### src/rtl/data_stack_pkg.sv
// Shared definitions for the Forth core: stack op encodings, the ALU opcode set
// the decoder also uses, and per-op depth requirements.
package data_stack_pkg;

    localparam int WIDTH_DEF = 16;

    typedef enum logic [2:0] {
        OP_NOP   = 3'd0,
        OP_PUSH  = 3'd1,
        OP_DROP  = 3'd2,
        OP_BINOP = 3'd3,
        OP_UNOP  = 3'd4,
        OP_DUP   = 3'd5,
        OP_SWAP  = 3'd6,
        OP_OVER  = 3'd7
    } stack_op_e;

    typedef enum logic [3:0] {
        ALU_ADD = 4'd0,
        ALU_SUB = 4'd1,
        ALU_AND = 4'd2,
        ALU_OR  = 4'd3,
        ALU_XOR = 4'd4,
        ALU_NOT = 4'd5,
        ALU_NEG = 4'd6,
        ALU_SHL = 4'd7,
        ALU_SHR = 4'd8
    } alu_op_e;

    // Minimum stack depth an op needs before it may execute.
    function automatic logic [1:0] op_min_depth(input stack_op_e op);
        logic [1:0] min_d;
        case (op)
            OP_DROP, OP_UNOP, OP_DUP:  min_d = 2'd1;
            OP_BINOP, OP_SWAP, OP_OVER: min_d = 2'd2;
            default:                   min_d = 2'd0;
        endcase
        return min_d;
    endfunction

    // Ops that add one entry and are therefore bounded by capacity.
    function automatic logic op_grows(input stack_op_e op);
        return (op == OP_PUSH) || (op == OP_DUP) || (op == OP_OVER);
    endfunction

endpackage

### src/rtl/data_stack_if.sv
// Operand/result bundle between the decoder/ALU side and the data stack.
interface data_stack_if #(
    parameter int WIDTH = 16,
    parameter int DW    = 6
);
    logic [2:0]       op;
    logic [WIDTH-1:0] din;
    logic [WIDTH-1:0] res;
    logic [WIDTH-1:0] tos;
    logic [WIDTH-1:0] nos;
    logic [DW-1:0]    depth;
    logic             err_ovf;
    logic             err_unf;

    modport master (
        output op, din, res,
        input  tos, nos, depth, err_ovf, err_unf
    );

    modport slave (
        input  op, din, res,
        output tos, nos, depth, err_ovf, err_unf
    );
endinterface

### src/rtl/stack_ram.sv
// Spill storage for stack entries below NOS: one synchronous write port and
// one asynchronous read port so a refill completes in the same cycle.
module stack_ram #(
    parameter int ENTRIES = 30,
    parameter int WIDTH   = 16,
    parameter int AW      = 5
) (
    input  logic             clk,
    input  logic             we_i,
    input  logic [AW-1:0]    waddr_i,
    input  logic [WIDTH-1:0] wdata_i,
    input  logic [AW-1:0]    raddr_i,
    output logic [WIDTH-1:0] rdata_o
);

    logic [WIDTH-1:0] mem_q [ENTRIES];

    always_ff @(posedge clk) begin
        if (we_i) begin
            mem_q[waddr_i] <= wdata_i;
        end
    end

    assign rdata_o = mem_q[raddr_i];

endmodule

### src/rtl/data_stack.sv
// Forth data stack: TOS/NOS in registers feeding the ALU, deeper entries in a
// spill RAM; every op completes in one cycle, illegal ops only raise flags.
module data_stack
    import data_stack_pkg::*;
#(
    parameter int DEPTH = 32,
    parameter int WIDTH = WIDTH_DEF,
    parameter int DW    = 6
) (
    input  logic         clk,
    input  logic         rst,
    data_stack_if.slave  bus
);

    localparam int RAM_DEPTH = DEPTH - 2;
    localparam int AW        = (RAM_DEPTH > 1) ? $clog2(RAM_DEPTH) : 1;
    localparam logic [DW-1:0] DEPTH_C = DW'(DEPTH);
    localparam logic [DW-1:0] TWO_C   = DW'(2);

    logic [WIDTH-1:0] tos_q, tos_d;
    logic [WIDTH-1:0] nos_q, nos_d;
    logic [DW-1:0]    depth_q, depth_d;
    logic             ovf_q, ovf_d;
    logic             unf_q, unf_d;

    stack_op_e        op_e;
    logic             deep;
    logic [AW-1:0]    sp;
    logic [AW-1:0]    rd_addr;
    logic [WIDTH-1:0] rd_data;
    logic [WIDTH-1:0] refill;
    logic             ram_we;
    logic             lo_fail;
    logic             hi_fail;

    assign op_e    = stack_op_e'(bus.op);
    assign deep    = depth_q > TWO_C;
    assign sp      = deep ? AW'(depth_q - TWO_C) : '0;
    assign rd_addr = sp - AW'(1);
    // With no third element, a vacated NOS loads zero so slots past depth read 0.
    assign refill  = deep ? rd_data : '0;

    assign lo_fail = depth_q < DW'(op_min_depth(op_e));
    assign hi_fail = op_grows(op_e) && (depth_q >= DEPTH_C);

    stack_ram #(
        .ENTRIES (RAM_DEPTH),
        .WIDTH   (WIDTH),
        .AW      (AW)
    ) u_ram (
        .clk     (clk),
        .we_i    (ram_we),
        .waddr_i (sp),
        .wdata_i (nos_q),
        .raddr_i (rd_addr),
        .rdata_o (rd_data)
    );

    always_comb begin
        tos_d   = tos_q;
        nos_d   = nos_q;
        depth_d = depth_q;
        ovf_d   = ovf_q;
        unf_d   = unf_q;
        ram_we  = 1'b0;
        if (lo_fail || hi_fail) begin
            unf_d = unf_q | lo_fail;
            ovf_d = ovf_q | hi_fail;
        end else begin
            case (op_e)
                OP_PUSH: begin
                    ram_we  = depth_q >= TWO_C;
                    nos_d   = tos_q;
                    tos_d   = bus.din;
                    depth_d = depth_q + DW'(1);
                end
                OP_DROP: begin
                    tos_d   = nos_q;
                    nos_d   = refill;
                    depth_d = depth_q - DW'(1);
                end
                OP_BINOP: begin
                    tos_d   = bus.res;
                    nos_d   = refill;
                    depth_d = depth_q - DW'(1);
                end
                OP_UNOP: begin
                    tos_d = bus.res;
                end
                OP_DUP: begin
                    ram_we  = depth_q >= TWO_C;
                    nos_d   = tos_q;
                    depth_d = depth_q + DW'(1);
                end
                OP_SWAP: begin
                    tos_d = nos_q;
                    nos_d = tos_q;
                end
                OP_OVER: begin
                    ram_we  = 1'b1;
                    nos_d   = tos_q;
                    tos_d   = nos_q;
                    depth_d = depth_q + DW'(1);
                end
                default: begin
                end
            endcase
        end
    end

    always_ff @(posedge clk) begin
        if (rst) begin
            tos_q   <= '0;
            nos_q   <= '0;
            depth_q <= '0;
            ovf_q   <= 1'b0;
            unf_q   <= 1'b0;
        end else begin
            tos_q   <= tos_d;
            nos_q   <= nos_d;
            depth_q <= depth_d;
            ovf_q   <= ovf_d;
            unf_q   <= unf_d;
        end
    end

    assign bus.tos     = tos_q;
    assign bus.nos     = nos_q;
    assign bus.depth   = depth_q;
    assign bus.err_ovf = ovf_q;
    assign bus.err_unf = unf_q;

endmodule
### src/flat_wrapper.sv
// flat-port wrapper written by rule: the top's interface ports become plain ports
module data_stack_flat import data_stack_pkg::*;
#(
    parameter int DEPTH = 32,
    parameter int WIDTH = WIDTH_DEF,
    parameter int DW    = 6
)
  (clk, rst, bus_op, bus_din, bus_res, bus_tos, bus_nos, bus_depth, bus_err_ovf, bus_err_unf);
  data_stack_if #(.WIDTH(WIDTH), .DW(DW)) bus_i ();
  input  logic clk;
  input  logic rst;
  input wire logic [$bits(bus_i.op)-1:0] bus_op;
  input wire logic [$bits(bus_i.din)-1:0] bus_din;
  input wire logic [$bits(bus_i.res)-1:0] bus_res;
  output wire logic [$bits(bus_i.tos)-1:0] bus_tos;
  output wire logic [$bits(bus_i.nos)-1:0] bus_nos;
  output wire logic [$bits(bus_i.depth)-1:0] bus_depth;
  output wire logic [$bits(bus_i.err_ovf)-1:0] bus_err_ovf;
  output wire logic [$bits(bus_i.err_unf)-1:0] bus_err_unf;
  assign bus_i.op = bus_op;
  assign bus_i.din = bus_din;
  assign bus_i.res = bus_res;
  assign bus_tos = bus_i.tos;
  assign bus_nos = bus_i.nos;
  assign bus_depth = bus_i.depth;
  assign bus_err_ovf = bus_i.err_ovf;
  assign bus_err_unf = bus_i.err_unf;
  data_stack #(.DEPTH(DEPTH), .WIDTH(WIDTH), .DW(DW)) u_core (.clk(clk), .rst(rst), .bus(bus_i));
endmodule
### config.mk
export PLATFORM = ihp-sg13g2
export DESIGN_NAME = data_stack_flat
export DESIGN_NICKNAME = d
export VERILOG_FILES = /design/src/rtl/data_stack_pkg.sv /design/src/rtl/data_stack_if.sv /design/src/rtl/stack_ram.sv /design/src/rtl/data_stack.sv /design/src/flat_wrapper.sv
export SDC_FILE = /design/constraint.sdc
export NUM_CORES = 1
export LEC_CHECK = 0
export ABC_AREA = 1
export BUFFER_PORTS_ARGS = -buffer_cell sg13g2_buf_1
export CAP_MARGIN = 20
export CELL_PAD_IN_SITES_DETAIL_PLACEMENT = 1
export CELL_PAD_IN_SITES_GLOBAL_PLACEMENT = 1
export CORE_ASPECT_RATIO = 0.6
export CORE_UTILIZATION = 50
export DETAILED_ROUTE_END_ITERATION = 10
export PLACE_DENSITY_LB_ADDON = 0.1
export SYNTH_ARGS = -nofsm -noshare
export SYNTH_HDL_FRONTEND = slang
export SYNTH_HIERARCHICAL = 1
export SYNTH_SLANG_ARGS = --single-unit
### constraint.sdc
create_clock -name clk -period 2.8 [get_ports clk]
set_input_delay 0.14 -clock clk [delete_from_list [all_inputs] [get_ports clk]]
set_output_delay 0.14 -clock clk [all_outputs]
set_load 0.05 [all_outputs]
; Word-level counts from Yosys, hierarchy flattened
; Memory sizes are Yosys's and may differ from the RTL's.
; Cells that the tools add are included.
[op_classes]
n_bitwise = 3
n_eq_ne = 7
n_lt_le_gt_ge = 4
n_addsub = 4
mux = 10
reduce_logical = 18
[op_table]
columns = operator, n
row1 = $pmux 16 s3, 1
row2 = $pmux 16 s2, 1
row3 = $mux 16, 1
row4 = $eq 3x3->1 const B, 4
row5 = $pmux 6 s2, 1
row6 = $reduce_or 3->1, 4
row7 = $add 6x1->6 const B, 1
row8 = $eq 3x2->1 const B, 2
row9 = $ge 6x2->1 const B, 1
row10 = $ge 6x6->1 const B, 1
row11 = $gt 6x2->1 const B, 1
row12 = $lt 6x2->1, 1
row13 = $reduce_and 2->1, 3
row14 = $reduce_or 2->1, 3
row15 = $sub 6x1->6 const B, 1
row16 = $mux 5, 1
row17 = $sub 5x1->5 const B, 1
row18 = $sub 5x2->5 const B, 1
row19 = $pmux 2 s2, 1
row20 = $reduce_bool 2->1, 2
row21 = $reduce_or 4->1, 1
row22 = $eq 3x1->1 const B, 1
row23 = $logic_or 1x1->1, 3
row24 = $mux 1, 3
row25 = 5 further kinds, 6
[word_totals]
wordCells = 52
in_bits = 37
ram_bits = 480
mem_count = 1
out_inout_bits = 40
reg_bits = 40
[memory_table]
columns = name, words, width, rd, rd_ports_with_merged_regs, wr, line_no
row1 = u_core.u_ram.mem_q, 30, 16, 1, 0, 1, stack_ram.sv:16  ; logic [WIDTH-1:0] mem_q [ENTRIES];

; Longest topological paths before layout
; Gate-level depths: netlist (run 1).
[depth]
ltp_word = 8
depth_mapped = 20

; Hierarchy
; The synthesis (run 1) kept the hierarchy.
[by_module_without_submodules]
columns = module, area_each_um2, cells_each, n_inst
row1 = stack_ram, 47343.1, 2864, 1
row2 = data_stack, 4183.3, 279, 1

; Worst setup path after synthesis (run 1)
; OpenSTA, ideal clock, no wires.
[synth_path]
kind = reg2reg
start = register u_core.depth_q[1] (netlist: u_core/bus.depth[1])
end = register u_core.nos_q[0] (netlist: u_core/bus.nos[0])
path_stages_with_launch = 19
slack_ps = 707
required_ps = 2675
setup_ps = 125
arrival_time_ps = 1968
n_path_buf = 4
path_cell_list = dfrbpq_1 -> inv_1 -> o21ai_1 -> nor2b_2 -> nor2_1 -> nor2_1 -> o21ai_1 -> buf_16 -> inv_16 -> buf_16 -> buf_16 -> buf_16 -> a21oi_2 -> a21oi_1 -> a21oi_1 -> nand2_1 -> nor2b_2 -> a22oi_1 -> a21oi_1
[synth_via]
elab_chain_cells = 6
elab_cells_between_ends = 13
classes_between = add/sub: 2 / order compare: 3 / mux: 3 / bitwise: 1 / reduce/logical: 3 / memory: 1
[synth_lines]
columns = item, line_no
row1 = from (decl), data_stack.sv:22  ; logic [DW-1:0] depth_q, depth_d;
row2 = from (signal assigned), data_stack.sv:121  ; depth_q <= depth_d;
row3 = $sub 5x2->5 / $gt 6x2->1 (equally long branches), "data_stack.sv:38, data_stack.sv:37"
row4 = $mux 5 (*), data_stack.sv:38  ; assign sp = deep ? AW'(depth_q - TWO_C) : '0;
row5 = named net u_core.sp[1], data_stack.sv:28  ; logic [AW-1:0] sp;
row6 = $sub 5x1->5 (*), data_stack.sv:39  ; assign rd_addr = sp - AW'(1);
row7 = named net u_core.rd_addr[2], data_stack.sv:29  ; logic [AW-1:0] rd_addr;
row8 = $mem_v2 30x16 (*), -
row9 = named net u_core.rd_data[0], data_stack.sv:30  ; logic [WIDTH-1:0] rd_data;
row10 = $mux 16 (*), data_stack.sv:41  ; assign refill = deep ? rd_data : '0;
row11 = $pmux 16 s2 (*), data_stack.sv:70  ; case (op_e)
row12 = to (signal assigned), data_stack.sv:120  ; nos_q <= nos_d;
row13 = to (decl), data_stack.sv:21  ; logic [WIDTH-1:0] nos_q, nos_d;
; The timed path passes the listed nets; every way through them passes the cells marked *.
; A chain may end at the register's enable or synchronous reset.

; Final worst setup path (run 1)
[layout_path]
start = register u_core.depth_q[0] (netlist: u_core/bus.depth[0])
end = register u_core.nos_q[4] (netlist: u_core/bus.nos[4])
; Same word-level chain as after synthesis.

==> out/results.ini, run 1 <==
[detailed_routing]
wl_per_cell_um = 32.6
viasPerCell = 5.84
drc_errors = 0
antenna_left = 0
drt_iter0_markers = 1273
drt-total-wl_mm = 129
vias = 23200
drt_first_pass_iters = 5

[outcome]
status = complete, but fails checks
violations = max-fanout violations

[sta]
finClkSkew_ns = 0.00691
hold_violations = 0
worst_hold_slack_ns = 0.0744
post-route-period-util_pct = 95.2
post-route-min-period_ns = 2.67
drv_slew = 0
worstMarginPinSlew_ns = 0.438
setup_viol = 0
maxSlewHeadroom_pct = 82.5
drv_fanout = 1
fmax_mhz = 375

[critical_path]
cp-start-kind = register
endpoint_kind = register
worstPathMaxFanout = 7
worstSetupPathType = reg -> reg
required_ns = 3.00
critPathArrivalTime_ns = 2.86

[cts]
cts_tree = built
clock-sinks = 520
cts_root_buffer = buf_16
clkSlewWorstSetupHoldPaths_ns = 0.03
clk_latency_ns = 0.33
numCtsBuffers = 82
h-tree-depth = 4
clk_path_buf_depth = 3

[final_layout]
drive_gt1_share_pct = 7.79
fill_cells = 6929
syn_to_final_growth_pct = 11.1
multiInputGateArea_um2 = 19000
ff_latch_area_um2 = 25500
final_area_um2 = 57200
diodes = 0
fin_util_pct = 56.3
nNetsFinal = 3993

[global_route]
grt_max_degree = 17
grt_pass1_wl_mm = 191
overflow = 0
first_global_vias = 24800
grtUsageTotal_pct = 12.9
antenna_found_initial = 0

[synth]
yosys.area.top_type_share_pct = 49.4
ys_top_cells_by_count = nand2_1 (947), o21ai_1 (542), dfrbpq_1 (520)
synthFlopType = dfrbpq_1
ys_warn_count = 5
synth_cells = 3143
ys_seq_elements = 520
syn_area_um2 = 51500
yosysMostFrequentCell = nand2_1
yosysTopAreaCell = dfrbpq_1
synth_cell_type_count = 33
ys_top_cells_by_area = dfrbpq_1 (49%), nand2_1 (13%), o21ai_1 (9.5%), buf_8 (5.5%), nand3_1 (4.6%)
ys_seq_area_share_pct = 49.4
avgSynthCellArea_um2 = 16.4

[floorplan]
die_area_um2 = 127000
row_count = 65
die-width_um = 449
num_io_pins = 77
die_y_um = 284
taps = 0
core-area_um2 = 102000
initial_core_util_pct = 50.7

[power_and_ir_drop]
p_leak_nw = 2680
p_per_area_nw_per_um2 = 612
vdd_drop_max_v = 0.0172
p_total_mw = 35.0

[placement]
post-dp-hpwl_mm = 101
gp_congestion = 0.509
placed_area_um2 = 52700
io_buffers = 76

[job]
cap_viol_max_count = 0

[hold_path]
hp-class = in -> reg

## cell usage in the layout (no fill, tap or decap), types with 80 or more instances in the layout
master | Yosys | routed
nand3_1 | 260 | 260
nand2b_1 | 96 | 96
buf_1 | 55 | 442
tiehi | 2 | 520
dfrbpq_1 | 520 | 520
a21oi_1 | 100 | 100
nand2_1 | 947 | 946
buf_16 | 51 | 97
nand2_2 | 79 | 80
o21ai_1 | 542 | 542
inv_1 | 90 | 87
## routing by layer
layer | routed length (um) | vias to the layer above | global-route usage (%)
Metal4 | 2260 | 12 | 0.0756
Metal5 | 129 | - | 0
Metal1 | - | 11800 | -
Metal2 | 58200 | 11000 | 26.8
Metal3 | 68600 | 368 | 24.9
## flip-flops by register name, indices dropped and copies added (netlist names)
signal	flops
u_core/bus.nos	16
u_core/u_ram/mem_q	480
u_core/bus.depth	6
u_core/bus.tos	16
u_core/bus.err_ovf	1
u_core/bus.err_unf	1
## power breakdown
group	switching, mW	total (mW)	internal [mW]
clock network	2.47	7.49	5.02
logic	9.54	13.6	4.09
registers	0.933	13.9	13.0
## final timing paths
path                                                            from                                   end  slack (ns)  depth (start not counted)
worst min register to register  u_core/u_ram/mem_q[18][11]$_DFFE_PP_  u_core/u_ram/mem_q[18][11]$_DFFE_PP_        0.29                          2
worst max-delay path                u_core/bus.depth[0]$_SDFFE_PP0P_        u_core/bus.nos[4]$_SDFFE_PP0P_        0.13                         20
worst max register to register      u_core/bus.depth[0]$_SDFFE_PP0P_        u_core/bus.nos[4]$_SDFFE_PP0P_        0.13                         20
worst min-delay path                                      bus_din[4]        u_core/bus.tos[4]$_SDFFE_PP0P_        0.07                          3
## worst max-delay path: stages, from the launching register on
cell	delay, ns
dfrbpq_1	0.27
inv_2	0.10
o21ai_1	0.14
nor2b_2	0.09
nor2_2	0.13
nor2_1	0.10
o21ai_1	0.16
buf_8	0.14
buf_2	0.15
buf_2	0.14
buf_1	0.16
nand2_1	0.09
nand2_1	0.05
nand2_1	0.11
nand3_1	0.12
nand3_1	0.16
nand2_1	0.08
nor2b_2	0.04
nor2b_2	0.11
a22oi_1	0.10
a21oi_1	0.10
## kinds of logic after synthesis
logic type | share of synthesized area [%]
XOR/XNOR | 0.169
flip-flops | 49.4
other | 0.0282
buffers and inverters | 13.7
AND/OR/NAND/NOR | 23.9
multiplexers | 0.0352
AO/OA/AOI/OAI | 12.8
## repair_timing
| item | 4_1_cts | 5_1_grt |
|---|---|---|
| setup buffers | 0 | 2 |
| resized for setup | 1 | 13 |
| pin swaps | 1 | 2 |
| hold endpoints to repair | 7 | 0 |
| gates cloned | 0 | 0 |
| setup endpoints to repair | 1 | 16 |
| hold buffers | 6 | 0 |
## cell type report
cell class,instances,share of cell area (%)
tie,520,6.59
multi-input combinational,2226,33.2
sequential,520,44.5
inverter,100,1.11
clock buffer,97,7.69
timing repair buffer,506,6.89
## through the flow
step	setup WS, ns	cells	setup TNS (ns)
CTS	0.0200	3967	0
global placement	0.162	3863	0
global route	-0.00727	3969	-0.0216
detailed placement	0.00796	3864	0
floorplan	0.707	3661	0
finish	0.134	3969	0
No activity file was read; power rests on OpenSTA's default activity.
==> run 2, diff against run 1 <==
Clock period 2.8 ns to 3.2 ns, I/O delays scaled along.
==> run 2 against run 1 <==
- the run still ends with max-fanout violations unresolved
- final cell count down 0.88%
- global-route usage down 0.25 points
- power down 14%
- sequential power down 12%
==> out/results.ini, run 2 (same netlist as run 1, synthesis figures left out) <==
[outcome]
status = complete, but fails checks
violations = max-fanout violations

[floorplan]
core-area_um2 = 102000  ; unchanged
die_area_um2 = 127000  ; unchanged
num_io_pins = 77  ; unchanged
taps = 0  ; unchanged
initial_core_util_pct = 50.7  ; unchanged
die_y_um = 284  ; unchanged
row_count = 65  ; unchanged
die-width_um = 449  ; unchanged

[final_layout]
diodes = 0  ; unchanged
fill_cells = 6940  ; +0.16%
multiInputGateArea_um2 = 19000  ; -0.11%
layout_common_cells = nand2_1 (947), o21ai_1 (542), dfrbpq_1 (520), tiehi (520), buf_1 (441)
largest_reg_flops = 480  ; unchanged
ff_latch_area_um2 = 25500  ; unchanged
regMostFlops = u_core/u_ram/mem_q
nNetsFinal = 3958  ; -0.88%
final_common_cell = nand2_1
drive_gt1_share_pct = 6.94  ; -0.85 points
syn_to_final_growth_pct = 10.2

[sta]
fmax_mhz = 349  ; -7.0%
drv_slew = 0  ; unchanged
worst_hold_slack_ns = 0.0741  ; -0.000313 ns
grt_setup_unrepaired = no
drv_fanout = 1  ; unchanged
maxSlewHeadroom_pct = 77.3  ; -5.3 points
post-route-min-period_ns = 2.87  ; +0.200 ns
setup_viol = 0  ; unchanged
finClkSkew_ns = 0.00539  ; -0.00153 ns
hold_violations = 0  ; unchanged
worstMarginPinSlew_ns = 0.570  ; +0.132 ns
finalSetupTns_ns = 0  ; unchanged
post-route-period-util_pct = 89.6  ; -5.7 points

[critical_path]
required_ns = 3.41  ; +0.41 ns
critPathArrivalTime_ns = 3.07  ; +0.21 ns
worstSetupPathType = reg -> reg
critPathBufInv = 5  ; unchanged
worstPathMaxFanout = 8  ; +1
cp_top_family = buffers and inverters
crit_path_max_incr_delay_ns = 0.30  ; +0.03 ns
path_common_cell = nand2_1
cp-start-kind = register
cp_slowest_cell = buf_1
crit_chain = inv_1, o21ai_1, nor2b_2, nor2_1, nor2_1, o21ai_1, buf_8, buf_1, buf_1, buf_1, nand2_1, nand3_1, nand3_1, nand2_1, nand2_1, nand2_1, nor2b_2, a22oi_1, a21oi_1
endpoint_kind = register

[global_route]
grt_max_degree = 17  ; unchanged
overflow = 0  ; unchanged
antenna_found_initial = 0  ; unchanged
grt_pass1_wl_mm = 188  ; -1.6%
grtUsageTotal_pct = 12.7  ; -0.25 points
first_global_vias = 24900  ; +0.39%

[power_and_ir_drop]
p_leak_nw = 2690  ; +0.63%
vdd_drop_max_v = 0.0330  ; +92%
combPwrFrac_pct = 38.0  ; -0.9 points
swShare_pct = 36.6  ; -0.40 points
clkPwrFrac_pct = 21.7  ; +0.3 points
p_switching_mw = 11.0  ; -15%
pwr-share-seq_pct = 40.3  ; +0.6 points
p_total_mw = 30.2  ; -14%
internal-power_mw = 19.1  ; -13%
p_per_area_nw_per_um2 = 531  ; -13%

[detailed_routing]
drt_first_pass_iters = 5  ; unchanged
vias = 23200  ; +0.095%
wl_metal3_mm = 67.5  ; -1.6%
antenna_left = 0  ; unchanged
viasPerCell = 5.90  ; +0.99%
wl_per_cell_um = 32.3  ; -0.90%
wl_metal2_mm = 56.6  ; -2.9%
drt_iter0_markers = 1101  ; -14%
drc_errors = 0  ; unchanged
drt-total-wl_mm = 127  ; -1.8%
wl_metal4_mm = 2.53  ; +12%

[cts]
cts_root_buffer = buf_16
h-tree-depth = 4  ; unchanged
cts_setup_buffers = 0  ; unchanged
clk_path_buf_depth = 3  ; unchanged
cts_hold_buffers = 0  ; -6
clk_latency_ns = 0.33  ; about the same
clkSlewWorstSetupHoldPaths_ns = 0.03  ; about the same
numCtsBuffers = 82  ; unchanged
clock-sinks = 520  ; unchanged
cts_tree = built
post_cts_resized = 0  ; -1

[placement]
post-dp-hpwl_mm = 98.5  ; -2.2%
io_buffers = 76  ; unchanged
gp_congestion = 0.516  ; +1.5%

[job]
cap_viol_max_count = 0  ; unchanged

[hold_path]
hp-class = in -> reg

[run 2: power by group through the flow]
stage / Clock, mW / Sequential, mW / Combinational, mW
detailed placement: 0 / 12.2 / 11.2
floorplan: 0 / 12.2 / 8.93
finish: 6.54 / 12.2 / 11.5
global placement: 0 / 12.1 / 10.9
CTS: 6.57 / 12.1 / 11.3
global route: 6.81 / 12.3 / 12.5
[run 2: cell type report]
type	count	area share [%]
flip-flops and latches	520	44.9
inverters	100	1.11
tie cells	520	6.64
clock buffers	97	7.75
multi-input cells	2226	33.4
repair buffers	471	6.22
[run 2: worst paths after layout]
| check | from | slack, ns | endpoint | cells after the start |
|---|---|---|---|---|
| worst min register to register | u_core/u_ram/mem_q[10][5]$_DFFE_PP_ | 0.29 | u_core/u_ram/mem_q[10][5]$_DFFE_PP_ | 2 |
| worst max-delay path | u_core/bus.depth[1]$_SDFFE_PP0P_ | 0.33 | u_core/bus.nos[6]$_SDFFE_PP0P_ | 19 |
| worst max register to register | u_core/bus.depth[1]$_SDFFE_PP0P_ | 0.33 | u_core/bus.nos[6]$_SDFFE_PP0P_ | 19 |
| worst min-delay path | rst | 0.07 | u_core/bus.err_ovf$_SDFFE_PP0P_ | 2 |
[run 2: metrics by stage]
| step | cells | setup WS (ns) | cell area, um^2 | util [%] |
|---|---|---|---|---|
| final | 3934 | 0.334 | 56800 | 55.9 |
| after global routing | 3934 | 0.0645 | 56800 | 55.9 |
| after detailed placement | 3837 | 0.364 | 52400 | 51.5 |
| after floorplan | 3661 | 1.11 | 55300 | - |
| after global placement | 3837 | 0.502 | 52400 | 51.5 |
| after CTS | 3934 | 0.321 | 56800 | 55.9 |
[run 2: metal layers]
metal / track usage, % / part of all wire, % / vias to the layer above
Metal4: 0.141 / 2.0 / 26
Metal5: 0.0478 / 0.26 / -
Metal2: 25.9 / 45 / 11000
Metal1: - / - / 11700
Metal3: 24.6 / 53 / 414
==> run 3, diff against run 2 <==
Settings changed: GPL_TIMING_DRIVEN set to 0.
Clock period 3.2 ns to 3.61 ns, I/O delays scaled along.
==> run 3 against run 2 <==
- the run still ends with max-fanout violations unresolved
- die area stayed put
- largest power group is now combinational logic
- first-iteration DRC count increased by 100%
- global-route usage up 4.7 points
- non-clock buffer count increased by 153
- combinational power grew 30%
- fmax fell by 17%
- utilization rose by 5.2 points
- register-to-register slack worse by 0.18 ns
- sequential power down 12%
- worst hold slack better by 0.024 ns
- critical path type unchanged
==> out/results.ini, run 3 (same netlist as run 1, synthesis figures left out) <==
[detailed_routing]
dr.max_layer_used = Metal5
wl_metal3_mm = 87.6  ; +30%
drt_first_pass_iters = 5  ; unchanged
wl_metal4_mm = 10.0  ; +300%
vias = 25700  ; +11%
wl_metal2_mm = 72.5  ; +28%
drt-total-wl_mm = 174  ; +37%
antenna_left = 0  ; unchanged
drc_errors = 0  ; unchanged
viasPerCell = 6.30  ; +6.8%
drt_iter0_markers = 2251  ; +100%
wl_per_cell_um = 42.5  ; +32%

[cts]
clk_path_buf_depth = 3  ; unchanged
clock-sinks = 520  ; unchanged
numCtsBuffers = 82  ; unchanged
cts_root_buffer = buf_16
h-tree-depth = 4  ; unchanged
clk_latency_ns = 0.33  ; about the same
cts_tree = built
clkSlewWorstSetupHoldPaths_ns = 0.03  ; about the same

[global_route]
grt_pass1_wl_mm = 240  ; +28%
overflow = 0  ; unchanged
grtUsageTotal_pct = 17.4  ; +4.7 points
antenna_found_initial = 0  ; unchanged
first_global_vias = 26200  ; +5.0%
grt_max_degree = 17  ; unchanged

[final_layout]
multiInputGateArea_um2 = 19000  ; about the same
fill_cells = 6694  ; -3.5%
diodes = 0  ; unchanged
fin_util_pct = 61.1  ; +5.2 points
drive_gt1_share_pct = 12.2  ; +5.3 points
regMostFlops = u_core/u_ram/mem_q
ff_latch_area_um2 = 25500  ; unchanged
largest_reg_flops = 480  ; unchanged
nNetsFinal = 4111  ; +3.9%
final_common_cell = nand2_1
syn_to_final_growth_pct = 20.5
layout_common_cells = nand2_1 (947), o21ai_1 (542), dfrbpq_1 (520), tiehi (520), buf_1 (368)

[sta]
grt_setup_unrepaired = no
drv_fanout = 1  ; unchanged
setup_viol = 0  ; unchanged
worstMarginPinSlew_ns = 0.691  ; +0.121 ns
maxSlewHeadroom_pct = 72.4  ; -4.8 points
post-route-min-period_ns = 3.45  ; +0.586 ns
post-route-period-util_pct = 95.6  ; +6.1 points
drv_slew = 0  ; unchanged
fmax_mhz = 290  ; -17%
finClkSkew_ns = 0.00411  ; -0.00128 ns
setup_slack_ns = 0.158  ; -0.176 ns
hold_violations = 0  ; unchanged

[critical_path]
required_ns = 3.82  ; +0.41 ns
critPathArrivalTime_ns = 3.66  ; +0.59 ns
worstPathMaxFanout = 8  ; unchanged
endpoint_kind = register
worstSetupPathType = reg -> reg
cp-start-kind = register

[floorplan]
num_io_pins = 77  ; unchanged
die-width_um = 449  ; unchanged
row_count = 65  ; unchanged
die_area_um2 = 127000  ; unchanged
taps = 0  ; unchanged
die_y_um = 284  ; unchanged
initial_core_util_pct = 50.7  ; unchanged
core-area_um2 = 102000  ; unchanged

[power_and_ir_drop]
p_leak_nw = 2480  ; -8.0%
p_total_mw = 31.5  ; +4.4%
vdd_drop_max_v = 0.0265  ; -20%
p_per_area_nw_per_um2 = 507  ; -4.6%

[placement]
io_buffers = 75  ; -1.3%
gp_congestion = 0.529  ; +2.5%
dpl_worst_slack_ns = -0.236  ; -0.600 ns
post-dp-hpwl_mm = 139  ; +41%

[outcome]
violations = max-fanout violations
status = complete, but fails checks

[hold_path]
hp-class = in -> reg

[job]
cap_viol_max_count = 0  ; unchanged

[run 3: changes by cell type in the layout (fill, tap and decap cells not counted), moves of 15 or more]
cell    previous run  this run
buf_2             24        39
buf_1            441       368
buf_16            97       148
buf_4              3        44
buf_8              3       121
[run 3: path summary, 6_finish.rpt]
check                                       from                                  end  cells past startpoint  slack, ns
max             u_core/bus.depth[2]$_SDFFE_PP0P_       u_core/bus.nos[7]$_SDFFE_PP0P_                     20       0.16
min                                  bus_din[14]      u_core/bus.tos[14]$_SDFFE_PP0P_                      3        0.1
max reg2reg     u_core/bus.depth[2]$_SDFFE_PP0P_       u_core/bus.nos[7]$_SDFFE_PP0P_                     20       0.16
min reg2reg  u_core/u_ram/mem_q[24][2]$_DFFE_PP_  u_core/u_ram/mem_q[24][2]$_DFFE_PP_                      2       0.29
[run 3: repair_timing]
action / in CTS / in global routing
endpoints found under the setup margin: 16 / 14
resized for setup: 8 / 8
hold endpoints to repair: 3 / 0
setup buffers: 0 / 0
pin swaps: 2 / 1
hold buffers: 1 / 0
[run 3: critical path: stages (launching register included)]
cell and delay, ns:
dfrbpq_1 0.27, nor3_1 0.21, nor2b_2 0.23, nor2_2 0.10, nor2_1 0.11, o21ai_1 0.22
buf_16 0.15, inv_16 0.03, buf_16 0.07, buf_2 0.26, buf_8 0.16, buf_1 0.38
nand3_1 0.16, nand2_1 0.13, nand2_1 0.07, nand3_1 0.10, nand2_1 0.14, nand2_1 0.06
nand2_1 0.19, a22oi_1 0.17, a21oi_1 0.09
[run 3: per-stage QoR]
stage / std cells / cell area (um^2) / hold slack (ns) / setup TNS, ns
after floorplan: 3661 / 55300 / 0.233 / 0
after global placement: 3736 / 55800 / 0.276 / 0
after detailed placement: 3987 / 57700 / 0.280 / -2.29
after CTS: 4085 / 62100 / 0.0307 / 0
after global routing: 4087 / 62100 / 0.0386 / 0
final: 4087 / 62100 / 0.0983 / 0
[run 3: layout make-up]
| class | count | share of cell area [%] |
|---|---|---|
| timing repair buffer | 329 | 3.90 |
| multi-input combinational | 2226 | 30.6 |
| inverter | 100 | 1.01 |
| buffer | 295 | 10.3 |
| sequential | 520 | 41.0 |
| clock buffer | 97 | 7.08 |
| tie | 520 | 6.08 |
[run 3: per-layer routing]
metal / track usage [%] / vias up
Metal5: 0.876 / -
Metal4: 1.14 / 134
Metal3: 32.2 / 1169
Metal2: 35.4 / 12400
Metal1: - / 12100
[run 3: power by group]
part           switching (mW)  internal [mW]
Clock                    1.96           3.90
Sequential              0.688           10.1
Combinational            9.94           4.96
Total                    12.6           18.9
